===== config.mk =====
export PLATFORM = ihp-sg13g2
export DESIGN_NAME = truth_table_sweeper
export DESIGN_NICKNAME = d
export VERILOG_FILES = /design/src/rtl/truth_table_sweeper.sv
export SDC_FILE = /design/constraint.sdc
export NUM_CORES = 1
export LEC_CHECK = 0
export ABC_AREA = 1
export BUFFER_PORTS_ARGS = -buffer_cell sg13g2_buf_2
export CORE_ASPECT_RATIO = 0.5
export CORE_MARGIN = 17
export CORE_UTILIZATION = 35
export CTS_CLUSTER_SIZE = 7
export DETAILED_ROUTE_END_ITERATION = 6
export MAX_ROUTING_LAYER = Metal4
export SLEW_MARGIN = 25
export SYNTH_ARGS = -nofsm -noshare
export SYNTH_HDL_FRONTEND = slang
export SYNTH_SLANG_ARGS = --single-unit

===== constraint.sdc =====
create_clock -name clk -period 2.3 [get_ports clk]
set_clock_uncertainty 0.1 [all_clocks]
set_input_delay 0.345 -clock clk [delete_from_list [all_inputs] [get_ports clk]]
set_output_delay 0.345 -clock clk [all_outputs]
set_load 0.02 [all_outputs]

===== src/rtl/truth_table_sweeper.sv =====
// truth_table_sweeper: steps every input vector, samples the circuit output and scores it against an expected table.
module truth_table_sweeper #(
    parameter int N_IN   = 3,
    parameter int SETTLE = 2
) (
    input  logic                 clk,
    input  logic                 rst_n,
    input  logic                 start,
    input  logic [2**N_IN-1:0]   expected,
    output logic [N_IN-1:0]      stim,
    input  logic                 resp,
    output logic                 busy,
    output logic                 done,
    output logic                 pass,
    output logic [2**N_IN-1:0]   captured,
    output logic [N_IN:0]        err_count,
    output logic [N_IN-1:0]      first_err,
    output logic                 first_err_valid
);
    localparam int T  = 2**N_IN;
    localparam int CW = $clog2(SETTLE + 1);
    typedef enum logic [1:0] {IDLE, RUN, DONE} state_t;
    state_t          state_q;
    logic [T-1:0]    exp_q, captured_q;
    logic [CW-1:0]   cnt_q;
    logic [N_IN-1:0] stim_q, first_q;
    logic [N_IN:0]   err_q, err_d;
    logic            busy_q, done_q, pass_q, fev_q, mis;
    assign mis   = resp != exp_q[stim_q];
    assign err_d = err_q + (N_IN+1)'(mis);
    assign stim            = stim_q;
    assign busy            = busy_q;
    assign done            = done_q;
    assign pass            = pass_q;
    assign captured        = captured_q;
    assign err_count       = err_q;
    assign first_err       = first_q;
    assign first_err_valid = fev_q;
    always_ff @(posedge clk or negedge rst_n) begin
        if (!rst_n) begin
            state_q    <= IDLE;
            exp_q      <= '0;
            captured_q <= '0;
            cnt_q      <= '0;
            stim_q     <= '0;
            first_q    <= '0;
            err_q      <= '0;
            busy_q     <= 1'b0;
            done_q     <= 1'b0;
            pass_q     <= 1'b0;
            fev_q      <= 1'b0;
        end else begin
            case (state_q)
                IDLE: if (start) begin
                    state_q    <= RUN;
                    exp_q      <= expected;
                    captured_q <= '0;
                    cnt_q      <= '0;
                    stim_q     <= '0;
                    first_q    <= '0;
                    err_q      <= '0;
                    busy_q     <= 1'b1;
                    pass_q     <= 1'b0;
                    fev_q      <= 1'b0;
                end
                RUN: if (cnt_q != CW'(SETTLE)) begin
                    cnt_q <= cnt_q + 1'b1;
                end else begin
                    // last edge of the slot: sample, score, then advance or finish
                    cnt_q              <= '0;
                    captured_q[stim_q] <= resp;
                    err_q              <= err_d;
                    if (mis && !fev_q) begin
                        first_q <= stim_q;
                        fev_q   <= 1'b1;
                    end
                    if (&stim_q) begin
                        state_q <= DONE;
                        stim_q  <= '0;
                        busy_q  <= 1'b0;
                        done_q  <= 1'b1;
                        pass_q  <= err_d == '0;
                    end else begin
                        stim_q <= stim_q + 1'b1;
                    end
                end
                default: begin
                    state_q <= IDLE;
                    done_q  <= 1'b0;
                end
            endcase
        end
    end
endmodule


---- Word-level counts from Yosys, hierarchy flattened ----
Index checks and enable logic that the tools add are counted.
storage, ports and cells
  output and inout bits ................... 22
  register bits ........................... 34
  logic and storage cells ................. 77
  bits of input ports ..................... 12
operators by class
  bitwise operators ....................... 1
  $add $sub $neg .......................... 3
  eq/ne operators ......................... 7
  $lt $le $gt $ge ......................... 2
  reductions and logical operators ........ 14
  muxes and demuxes ....................... 39
operators with widths
  operator               count
  $mux W8                2
  $pmux W8 S2            1
  $mux W3                5
  $mux W1                12
  $pmux W3 S2            2
  $reduce_and A3 Y1      4
  $mux W2                5
  $ne A2 B2 Y1 const B   5
  $bwmux W8              1
  $mux W4                2
  $pmux W1 S2            4
  $pmux W2 S2            2
  $pmux W4 S2            1
  $reduce_and A4 Y1      2
  $add A4 B1 Y4          1
  $logic_not A4 Y1       1
  $lt A3 B4 Y1 const B   1
  $reduce_and A2 Y1      2
  $add A3 B1 Y3 const B  1
  $bmux W1 S3            1
  $demux W1 S3           1
  $ge A3 B1 Y1 const B   1
  $add A2 B1 Y2 const B  1
  $eq A2 B1 Y1 const B   1
  6 further kinds        7

---- Longest topological paths before layout ----
Gate-level depths: netlist (run 1).
  depth in word-level cells ............... 8
  gate-level depth with buffers ........... 17
  depth with buffers taken out ............ 16

---- Worst setup path before layout (run 1) ----
OpenSTA, ideal clock, no wires.
  kind .................................... flip-flop to flip-flop
  start point ............................. register stim_q[0] (netlist: stim[0])
  end point ............................... register err_q[3] (netlist: err_count[3])
  clock period less this slack ............ 1416 ps
  path slack .............................. 884 ps
  data required time ...................... 2082 ps
  path buffers ............................ 1
  library setup time ...................... 118 ps
  arrival ................................. 1198 ps
  stages on the path, launching flop included .. 15
  cells stage by stage .................... dfrbpq_1 > buf_16 > nand2_2 > nor2_2 > nand2_2 > nand2_2 > nor2_2 > nand2_1 > nand2_2 > nand2_2 > nand3_1 > nor2_2 > xor2_1 > nand2_1 > nand2_1
on the way
  cells in the longest elaborated chain, start to end .. 6
ends and longest elaborated chain
  item                           line  source
  start, declared                26    logic [N_IN-1:0] stim_q, first_q;
  start signal, assigned         84    stim_q <= stim_q + 1'b1;
  $bmux W1 S3                    29    assign mis = resp != exp_q[stim_q];
  $mux W1 (not written as such)  29
  $ne A1 B1 Y1                   29
  $add A4 B1 Y4                  30    assign err_d = err_q + (N_IN+1)'(mis);
  $mux W4                        66    RUN: if (cnt_q != CW'(SETTLE)) begin
  $pmux W4 S2                    53    case (state_q)
  end signal, assigned           72    err_q <= err_d;
  end, declared                  27    logic [N_IN:0] err_q, err_d;
Every way passes these cells. The select of a mux whose other input is x is not followed.
A chain may end at the register's enable or synchronous reset.

---- Worst setup path in the final report (run 1) ----
  start point ............................. register stim_q[0] (netlist: stim[0])
  end point ............................... register pass_q (netlist: pass)
on the way
  cells in the longest elaborated chain, start to end .. 8
  elaborated cells on any way between the ends .. 11
  classes of those cells .................. add/sub (1); eq/ne (2); mux (5); reduce/logical (3)
ends and longest elaborated chain
  item                           line  source
  $bmux W1 S3                    29
  $mux W1 (not written as such)  29
  $ne A1 B1 Y1                   29
  $add A4 B1 Y4                  30
  $logic_not A4 Y1               82    pass_q <= err_d == '0;
  $mux W1                        77    if (&stim_q) begin
  $mux W1                        66
  $pmux W1 S2                    53
  end signal, assigned           50    pass_q <= 1'b0;
  end signal, assigned           63    pass_q <= 1'b0;
  end signal, assigned           82
  end, declared                  28    logic busy_q, done_q, pass_q, fev_q, mis;
Parallel ways exist; a longest one is shown, timed or not. The select of a mux whose other input is x is not followed.

==> results.md, run 1 <==
- Initial core utilization: 0.3615
- WHS Path Cells: 2
- Area of the multi-input gates: 1167 sq um
- Gpl congestion: 0.5773
- Clock sink total: 34
- Slowest CP cell: buf_1
- Wire length on Metal4: 107 um
- Status: finished, final reports clean
- Leakage Power: 323.9 nW
- Number of antenna-violating nets in the routed design: 0
- CP peak stage delay: 230 ps
- Slew at the pin with the worst max-slew slack: 327.2 ps
- Fillers: 545
- Hold_sp: done
- Warnings from Yosys: 1
- Vias/cell: 5.678
- CTS Root Cell: buf_4
- TNS Setup: 0 ps
- Post-layout min period: 1701 ps
- Hold WS: 191.0 ps
- CTS resizes: 0
- Register area: 1666 sq um
- Type of the most critical hold path: reg -> reg
- RSZ-0062 raised after global routing: false
- Total grt overflow: 0
- Hold Buf Count CTS: 0
- Post-synthesis sequential area ratio: 0.5432
- Crit path max-delay family: simple AND/OR/NAND/NOR gates
- Largest net degree at the start of global routing: 9
- Synth top area cells: dfrbpq_1, nand2_1, o21ai_1
- Number of core rows: 17
- Drt total wl: 5506 um
- Max-fanout violation count: 0
- Dpl ws: 631.8 ps
- Net count after synthesis: 195
- Unique masters post-synth: 25
- Setup violations, final: 0
- Final WS setup: 598.6 ps
- Startpoint types: flip-flop
- Drt wl/cell: 23.33 um
- Syn Inst Count: 183
- Yosys top cell area share: 0.5432
- First-pass GRT wire length: 9028 um
- N_diodes: 0
- Yosys reg bits: 34
- CTS tree: built
- Reg2reg end: pass
- P per Cell Area: 650.7 nW/um^2
- Hold Vio Cnt, Final: 0
- Port Buffer Count: 33
- I/O pin count: 34
- Number of global-route vias before repair: 1429
- DRT iter0 DRCs: 35
- Metal2 WL: 2800 um
- Max Fanout on Critical Path: 8
- Fin util: 0.4141
- Tap cells: 0
- CTS Buf Count: 9
- Final std cells w/o fill: 236
- DIE HEIGHT: 100.2 um
- Area growth, synth to finish: 14.56%
- CTS clk-pin slew, worst paths: 40 ps
- Buffers and inverters on the worst path: 1
- Max cap viols: 0
- Crit-path cells: buf_1 -> nand2_2 -> nor2_2 -> nand2_2 -> nand2_2 -> nor2_2 -> nand2_1 -> nand2_2 -> nand2_2 -> nand3_1 -> nand2_1 -> nand2_1 -> nor2_1 -> nand2_1 -> nand2_1
- Crit path capture type: flip-flop
- Initial DRT Pass Iterations: 4
- Synth Cell Area: 3066 sq um
- Global Route Usage Sum: 0.07034
- RR Startpoint: stim[0]
- Peak supply drop: 7806 uV
- Final HPWL DP: 4337 um
- Die width: 166.4 um
- Metal3 routed WL: 2598 um
- Post CTS Setup Buffer Count: 0
- Synth Area per Inst: 16.76 sq um
- Area leader, netlist: dfrbpq_1
- Max clock buf depth: 2
- Die area: 16670 sq um
- WP data arrival: 1710 ps
- Nets@finish: 244
- Worst Reg-to-Reg Cells: 15
- Placed Cells: 221
- R2R Setup Slk: 600 ps
- Drc violations: 0
- Worst-skew pair later-pin latency: 220 ps
- Max-slew violation count: 0
- Share of layout cells above drive strength 1: 0.2712
- Worst hold endpoint: done
- Final worst-path cycle share: 0.7397
- Core footprint: 8482 sq um
- Slew HR: 0.8695
- Initial antenna violation count: 0
- Setup CP Type: reg -> reg
- DR vias: 1340
- Fmax: 587.8 MHz
- H-tree Lvls: 3
- CP Data Required Time: 2310 ps
==> cell type report <==
cell class                      count  area share
Multi-Input combinational cell    122      0.3321
Inverter                           22     0.04081
Clock inverter                      6    0.009298
Clock buffer                        9     0.03719
Timing Repair Buffer               43      0.1064
Sequential cell                    34      0.4742
==> worst max path at each step <==
stage,start,endpoint,cells past startpoint
floorplan,stim[0],err_count[3],14
global placement,start,captured[0],7
detailed placement,stim[0],pass,15
CTS,stim[0],pass,15
global route,stim[0],pass,15
finish,stim[0],pass,15
==> flip-flops by register name, indices dropped and copies added, names as in the netlist <==
signal / flops
busy: 1
captured: 8
cnt_q: 2
done: 1
err_count: 4
exp_q: 8
first_err: 3
first_err_valid: 1
pass: 1
state_q: 2
stim: 3
==> per-layer routing <==
metal | part of all wire | global-route usage | vias to the layer above
Metal5 | 0 | - | -
Metal4 | 0.019 | 0 | 0
Metal3 | 0.47 | 0.07955 | 22
Metal2 | 0.51 | 0.1273 | 598
Metal1 | - | - | 720
==> kinds of logic after synthesis <==
| logic type | share of synthesized area |
|---|---|
| muxes | 0.04734 |
| AOI/OAI and AO/OA | 0.1148 |
| xor gates and xnor gates | 0.01420 |
| DFF | 0.5432 |
| buffers and inverters | 0.07633 |
| and+or+nand+nor | 0.2041 |
==> report_power, final <==
| part | switching [W] | internal, W | total (W) |
|---|---|---|---|
| combinational | 0.000477 | 0.000286 | 0.000763 |
| clock | 0.000144 | 0.000151 | 0.000295 |
| sequential | 0.0000997 | 0.00113 | 0.00123 |
==> worst reg2reg max path, stage delays in order, from the launching register on <==
cell      delay, ps
dfrbpq_1        210
buf_1           230
nand2_2         140
nor2_2          120
nand2_2          70
nand2_2          40
nor2_2           30
nand2_1          40
nand2_2          50
nand2_2          50
nand3_1         160
nand2_1         100
nand2_1          70
nor2_1           80
nand2_1          60
nand2_1          30
==> placed cells by master (no fill, tap or decap), drive strengths merged, types with 3 or more instances in the layout <==
master and count:
a21oi 11, dfrbpq 34, nor3 3, buf 52
nand2 40, mux2 8, nand3 8, inv 28
o21ai 25, nor2 17
==> through the flow <==
| step | cell area (sq um) | power, W |
|---|---|---|
| final | 3513 | 0.002286 |
| after global routing | 3513 | 0.002441 |
| after global placement | 3349 | 0.001990 |
| after detailed placement | 3349 | 0.002008 |
| after floorplan | 3066 | 0.001792 |
| after CTS | 3513 | 0.002306 |
==> cells in the mapped netlist (all sizes together) <==
library cell,n
a21o,2
a21oi,11
buf,5
dfrbpq,34
inv,22
mux2,8
nand2,40
nand2b,2
nand3,8
nand3b,1
nor2,17
nor2b,1
nor3,3
nor4,1
o21ai,25
xnor2,2
xor2,1
Power figures use the tool's default switching activity.
==> run 2: changes to the inputs <==
clock period = 1.7 ns   (was 2.3 ns; I/O delays follow)
==> run 2 against run 1 <==
  * Sequential power rose by 38%
  * Combinational power is 34% higher
  * Wire length up 2.6%
  * Clock power is 34% higher
  * Final area is 1.4% higher
  * Largest cell class unchanged
  * Largest power group unchanged
==> results.md, run 2 (synthesis gave the netlist of run 1 again) <==
- CTS tree: built
- Tap cells: 0
- Worst-skew pair later-pin latency: 220 ps
- Leakage Power: 325.7 nW
- Crit path capture type: flip-flop
- DR vias: 1355
- Crit-path cells: buf_2 -> nor3_2 -> nand2_1 -> nor2b_1 -> nand3_1 -> nand2_2 -> nand3_1 -> nor2_2 -> xor2_1 -> nand2_1 -> nand2_1
- P per Cell Area: 876.2 nW/um^2
- TNS Setup: 0 ps
- Initial DRT Pass Iterations: 4
- Crit path max-delay family: simple AND/OR/NAND/NOR gates
- CP dominant cell by count: nand2_1
- Hold Buf Count CTS: 0
- Setup CP Type: reg -> reg
- Final worst-path cycle share: 0.8999
- Max-slew violation count: 0
- Final HPWL DP: 4391 um
- Max Fanout on Critical Path: 6
- Largest net degree at the start of global routing: 9
- CP Data Required Time: 1700 ps
- Initial antenna violation count: 0
- Post-route cell area: 3563 sq um
- Tot Pwr: 0.003122 W
- Number of core rows: 17
- Metal2 WL: 2861 um
- Slowest CP cell: dfrbpq_2
- RSZ-0062 raised after global routing: false
- Die area: 16670 sq um
- CTS Root Cell: buf_4
- CP peak stage delay: 230 ps
- Area growth, synth to finish: 16.21%
- Fmax: 653.6 MHz
- First-pass GRT wire length: 9302 um
- DIE HEIGHT: 100.2 um
- Metal3 routed WL: 2744 um
- Wire length on Metal4: 45 um
- Max-fanout violation count: 0
- Drt wl/cell: 23.45 um
- Most frequent cells in the layout: buf_2, nand2_1, dfrbpq_1
- I/O pin count: 34
- Gpl congestion: 0.5776
- Initial core utilization: 0.3615
- Slew at the pin with the worst max-slew slack: 267.9 ps
- Setup violations, final: 0
- Port Buffer Count: 33
- Drc violations: 0
- Hold Vio Cnt, Final: 0
- Clock sink total: 34
- Startpoint types: flip-flop
- DRT iter0 DRCs: 54
- H-tree Lvls: 3
- Top Layer Used: Metal4
- Vias/cell: 5.622
- Nets@finish: 249
- Core footprint: 8482 sq um
- CTS clk-pin slew, worst paths: 40 ps
- Peak supply drop: 41010 uV
- Post-layout min period: 1530 ps
- Dpl ws: 89.48 ps
- Die width: 166.4 um
- Max clock buf depth: 2
- Global Route Usage Sum: 0.07137
- N_diodes: 0
- Final WS setup: 170.1 ps
- Status: finished, final reports clean
- Most common cell after layout, fill and taps aside: buf_2
- Share of layout cells above drive strength 1: 0.2863
- Slew HR: 0.8932
- Number of global-route vias before repair: 1484
- Total grt overflow: 0
- Number of antenna-violating nets in the routed design: 0
- Fillers: 522
- Drt total wl: 5651 um
- Type of the most critical hold path: in -> reg
- DP Area: 3378 sq um
- WP data arrival: 1530 ps
- Max cap viols: 0
- Buffers and inverters on the worst path: 1
- CTS Buf Count: 9
run 2: power by group:
group	total, W	internal [W]	switching [W]
sequential	0.00170	0.00153	0.000170
combinational	0.00102	0.000403	0.000621
clock	0.000395	0.000204	0.000190
run 2: through the flow:
stage	std cells	utilization	hold slack, ps
6_report	241	0.4201	122.7
5_1_grt	241	0.4201	93.83
4_1_cts	240	0.4175	112.3
2_1_floorplan	183	-	173.7
3_3_place_gp	225	0.3983	181.0
3_5_place_dp	225	0.3983	186.4
run 2: routing by layer:
layer	up-vias	track usage
Metal1	735	-
Metal5	-	-
Metal4	0	0.0005963
Metal3	13	0.08654
Metal2	607	0.1202
run 2: final cells by class:
class / count / area [sq um] / area share
Clock buffer: 9 / 130.6 / 0.03666
Clock inverter: 6 / 32.66 / 0.009165
Inverter: 22 / 143.3 / 0.04022
Multi-Input combinational cell: 122 / 1167 / 0.3274
Sequential cell: 34 / 1671 / 0.4689
Timing Repair Buffer: 48 / 419.1 / 0.1176
run 2: repair_timing:
action,4_1_cts,5_1_grt
hold endpoints to repair,0,0
resized for setup,0,4
setup buffers,0,1
setup endpoints to repair,0,12
run 2: path summary, 6_finish.rpt:
| kind | slack (ps) | depth (start not counted) | start | endpoint |
|---|---|---|---|---|
| hold reg to reg | 200 | 2 | pass | pass |
| max in group asynchronous | 890 | 3 | rst_n | exp_q[2] |
| setup reg to reg | 170 | 11 | stim[1] | err_count[3] |
| hold / removal | 120 | 2 | expected[0] | exp_q[0] |
| min in group asynchronous | 160 | 1 | rst_n | stim[2] |
| setup / recovery | 170 | 11 | stim[1] | err_count[3] |
==> run 3: changes to the inputs <==
REMOVE_ABC_BUFFERS = 1   (was not set)
SLEW_MARGIN = not set   (was 25)
clock period = 1.75 ns   (was 1.7 ns; I/O delays follow)
==> run 3 against run 2 <==
  * Worst hold slack improved by 0.81 ps
  * Die area unchanged
  * First-iteration DRC count decreased by 7.4%
  * Sequential share of layout area increased by 0.065 points
  * Clock power decreased by 2%
  * Wire length decreased by 6.5%
  * Register-to-register slack about the same
  * Critical path type unchanged
  * Highest routed layer unchanged
==> results.md, run 3 (synthesis gave the netlist of run 1 again) <==
- Port Buffer Count: 33
- Slew HR: 0.8922
- Total grt overflow: 0
- Max-slew violation count: 0
- Worst Reg-to-Reg Cells: 14
- Final std cells w/o fill: 240
- Post-layout min period: 1594 ps
- CP Data Required Time: 1760 ps
- CTS tree: built
- I/O pin count: 34
- Initial core utilization: 0.3615
- Nets@finish: 248
- Hold Buf Count CTS: 0
- Final worst-path cycle share: 0.9109
- Number of antenna-violating nets in the routed design: 0
- Peak supply drop: 11220 uV
- Number of core rows: 17
- Drc violations: 0
- TNS Setup: 0 ps
- Type of the most critical hold path: in -> reg
- Share of layout cells above drive strength 1: 0.2750
- Crit path capture type: flip-flop
- Most frequent cells in the layout: nand2_1, buf_2, dfrbpq_1
- Initial DRT Pass Iterations: 4
- DIE HEIGHT: 100.2 um
- R2R Setup Slk: 160 ps
- Metal2 WL: 2633 um
- Tap cells: 0
- Hold Vio Cnt, Final: 0
- CTS clk-pin slew, worst paths: 40 ps
- Global Route Usage Sum: 0.06714
- Number of global-route vias before repair: 1442
- Slew at the pin with the worst max-slew slack: 270.3 ps
- Largest net degree at the start of global routing: 9
- Vias/cell: 5.488
- Post-route cell area: 3551 sq um
- Clock sink total: 34
- Leakage Power: 324.6 nW
- Tot Pwr: 0.003011 W
- Fillers: 532
- Worst hold endpoint: exp_q[1]
- WP data arrival: 1600 ps
- DRT iter0 DRCs: 50
- CTS Buf Count: 9
- Die width: 166.4 um
- N_diodes: 0
- Placed Cells: 224
- Die area: 16670 sq um
- Max cap viols: 0
- Wire length on Metal4: 52 um
- Reg2reg end: err_count[3]
- Core footprint: 8482 sq um
- Final HPWL DP: 4235 um
- Drt total wl: 5285 um
- Metal3 routed WL: 2599 um
- DP Area: 3371 sq um
- CTS Root Cell: buf_4
- Worst-skew pair later-pin latency: 230 ps
- WHS Path Cells: 2
- Gpl congestion: 0.5746
- Hold WS: 123.5 ps
- Drt wl/cell: 22.02 um
- Hold_sp: expected[1]
- Area growth, synth to finish: 15.80%
- Max clock buf depth: 2
- RSZ-0062 raised after global routing: false
- Initial antenna violation count: 0
- H-tree Lvls: 3
- DR vias: 1317
- Setup violations, final: 0
- P per Cell Area: 847.9 nW/um^2
- Startpoint types: flip-flop
- Setup CP Type: reg -> reg
- Max-fanout violation count: 0
- Status: finished, final reports clean
- Register area: 1667 sq um
- Setup crit start: stim[1]
- RR Startpoint: stim[1]
- First-pass GRT wire length: 8632 um
- Max Fanout on Critical Path: 7
- Area of the multi-input gates: 1167 sq um
- Fmax: 627.3 MHz
## run 3: changes by cell type in the layout (fill, tap and decap cells not counted)
cell      change
buf_2         -1
dfrbpq_1      +2
dfrbpq_2      -2
## run 3: per-layer routing
metal,share of wire,GRT usage,vias to the layer above
Metal4,0.0098,0,0
Metal5,0,-,-
Metal3,0.49,0.08345,14
Metal2,0.50,0.1106,567
Metal1,-,-,736
## run 3: cell type report
cell class              count  area share
clock inverters             6    0.009198
clock buffers               9     0.03679
repair buffers             47      0.1155
multi-input cells         122      0.3286
flip-flops and latches     34      0.4696
inverters                  22     0.04037
## run 3: worst max-delay path by stage
stage,end,slack (ps),cells after the start
global route,first_err[1],2,10
floorplan,captured[0],-50,6
global placement,captured[0],200,8
detailed placement,err_count[3],150,14
CTS,err_count[3],130,14
finish,err_count[3],160,14
## run 3: what timing repair did
action | CTS | global route
setup buffers | 0 | 1
resized for setup | 0 | 1
setup endpoints to repair | 0 | 12
## run 3: worst max-delay path: stages, from the launching register on
cell and delay (ps):
dfrbpq_1 270, buf_1 140, nand2_2 90, nor2_2 100, nand2_2 60, nand2_2 40
nor2_2 30, nand2_1 40, nand2_2 50, nand2_2 60, nand3_1 160, nor2_2 110
xor2_1 120, nand2_1 60, nand2_1 40
## run 3: metrics by stage
stage	utilization	worst slack, ps
3_5_place_dp	0.3974	150.9
5_1_grt	0.4186	1.885
3_3_place_gp	0.3974	201.8
6_report	0.4186	155.9
4_1_cts	0.4167	127.3
2_1_floorplan	-	-47.69
## run 3: power breakdown
| part | switching, W | internal, W |
|---|---|---|
| Combinational | 0.000596 | 0.000389 |
| Clock | 0.000187 | 0.000198 |
| Sequential | 0.000154 | 0.00149 |
| Total | 0.000937 | 0.00207 |
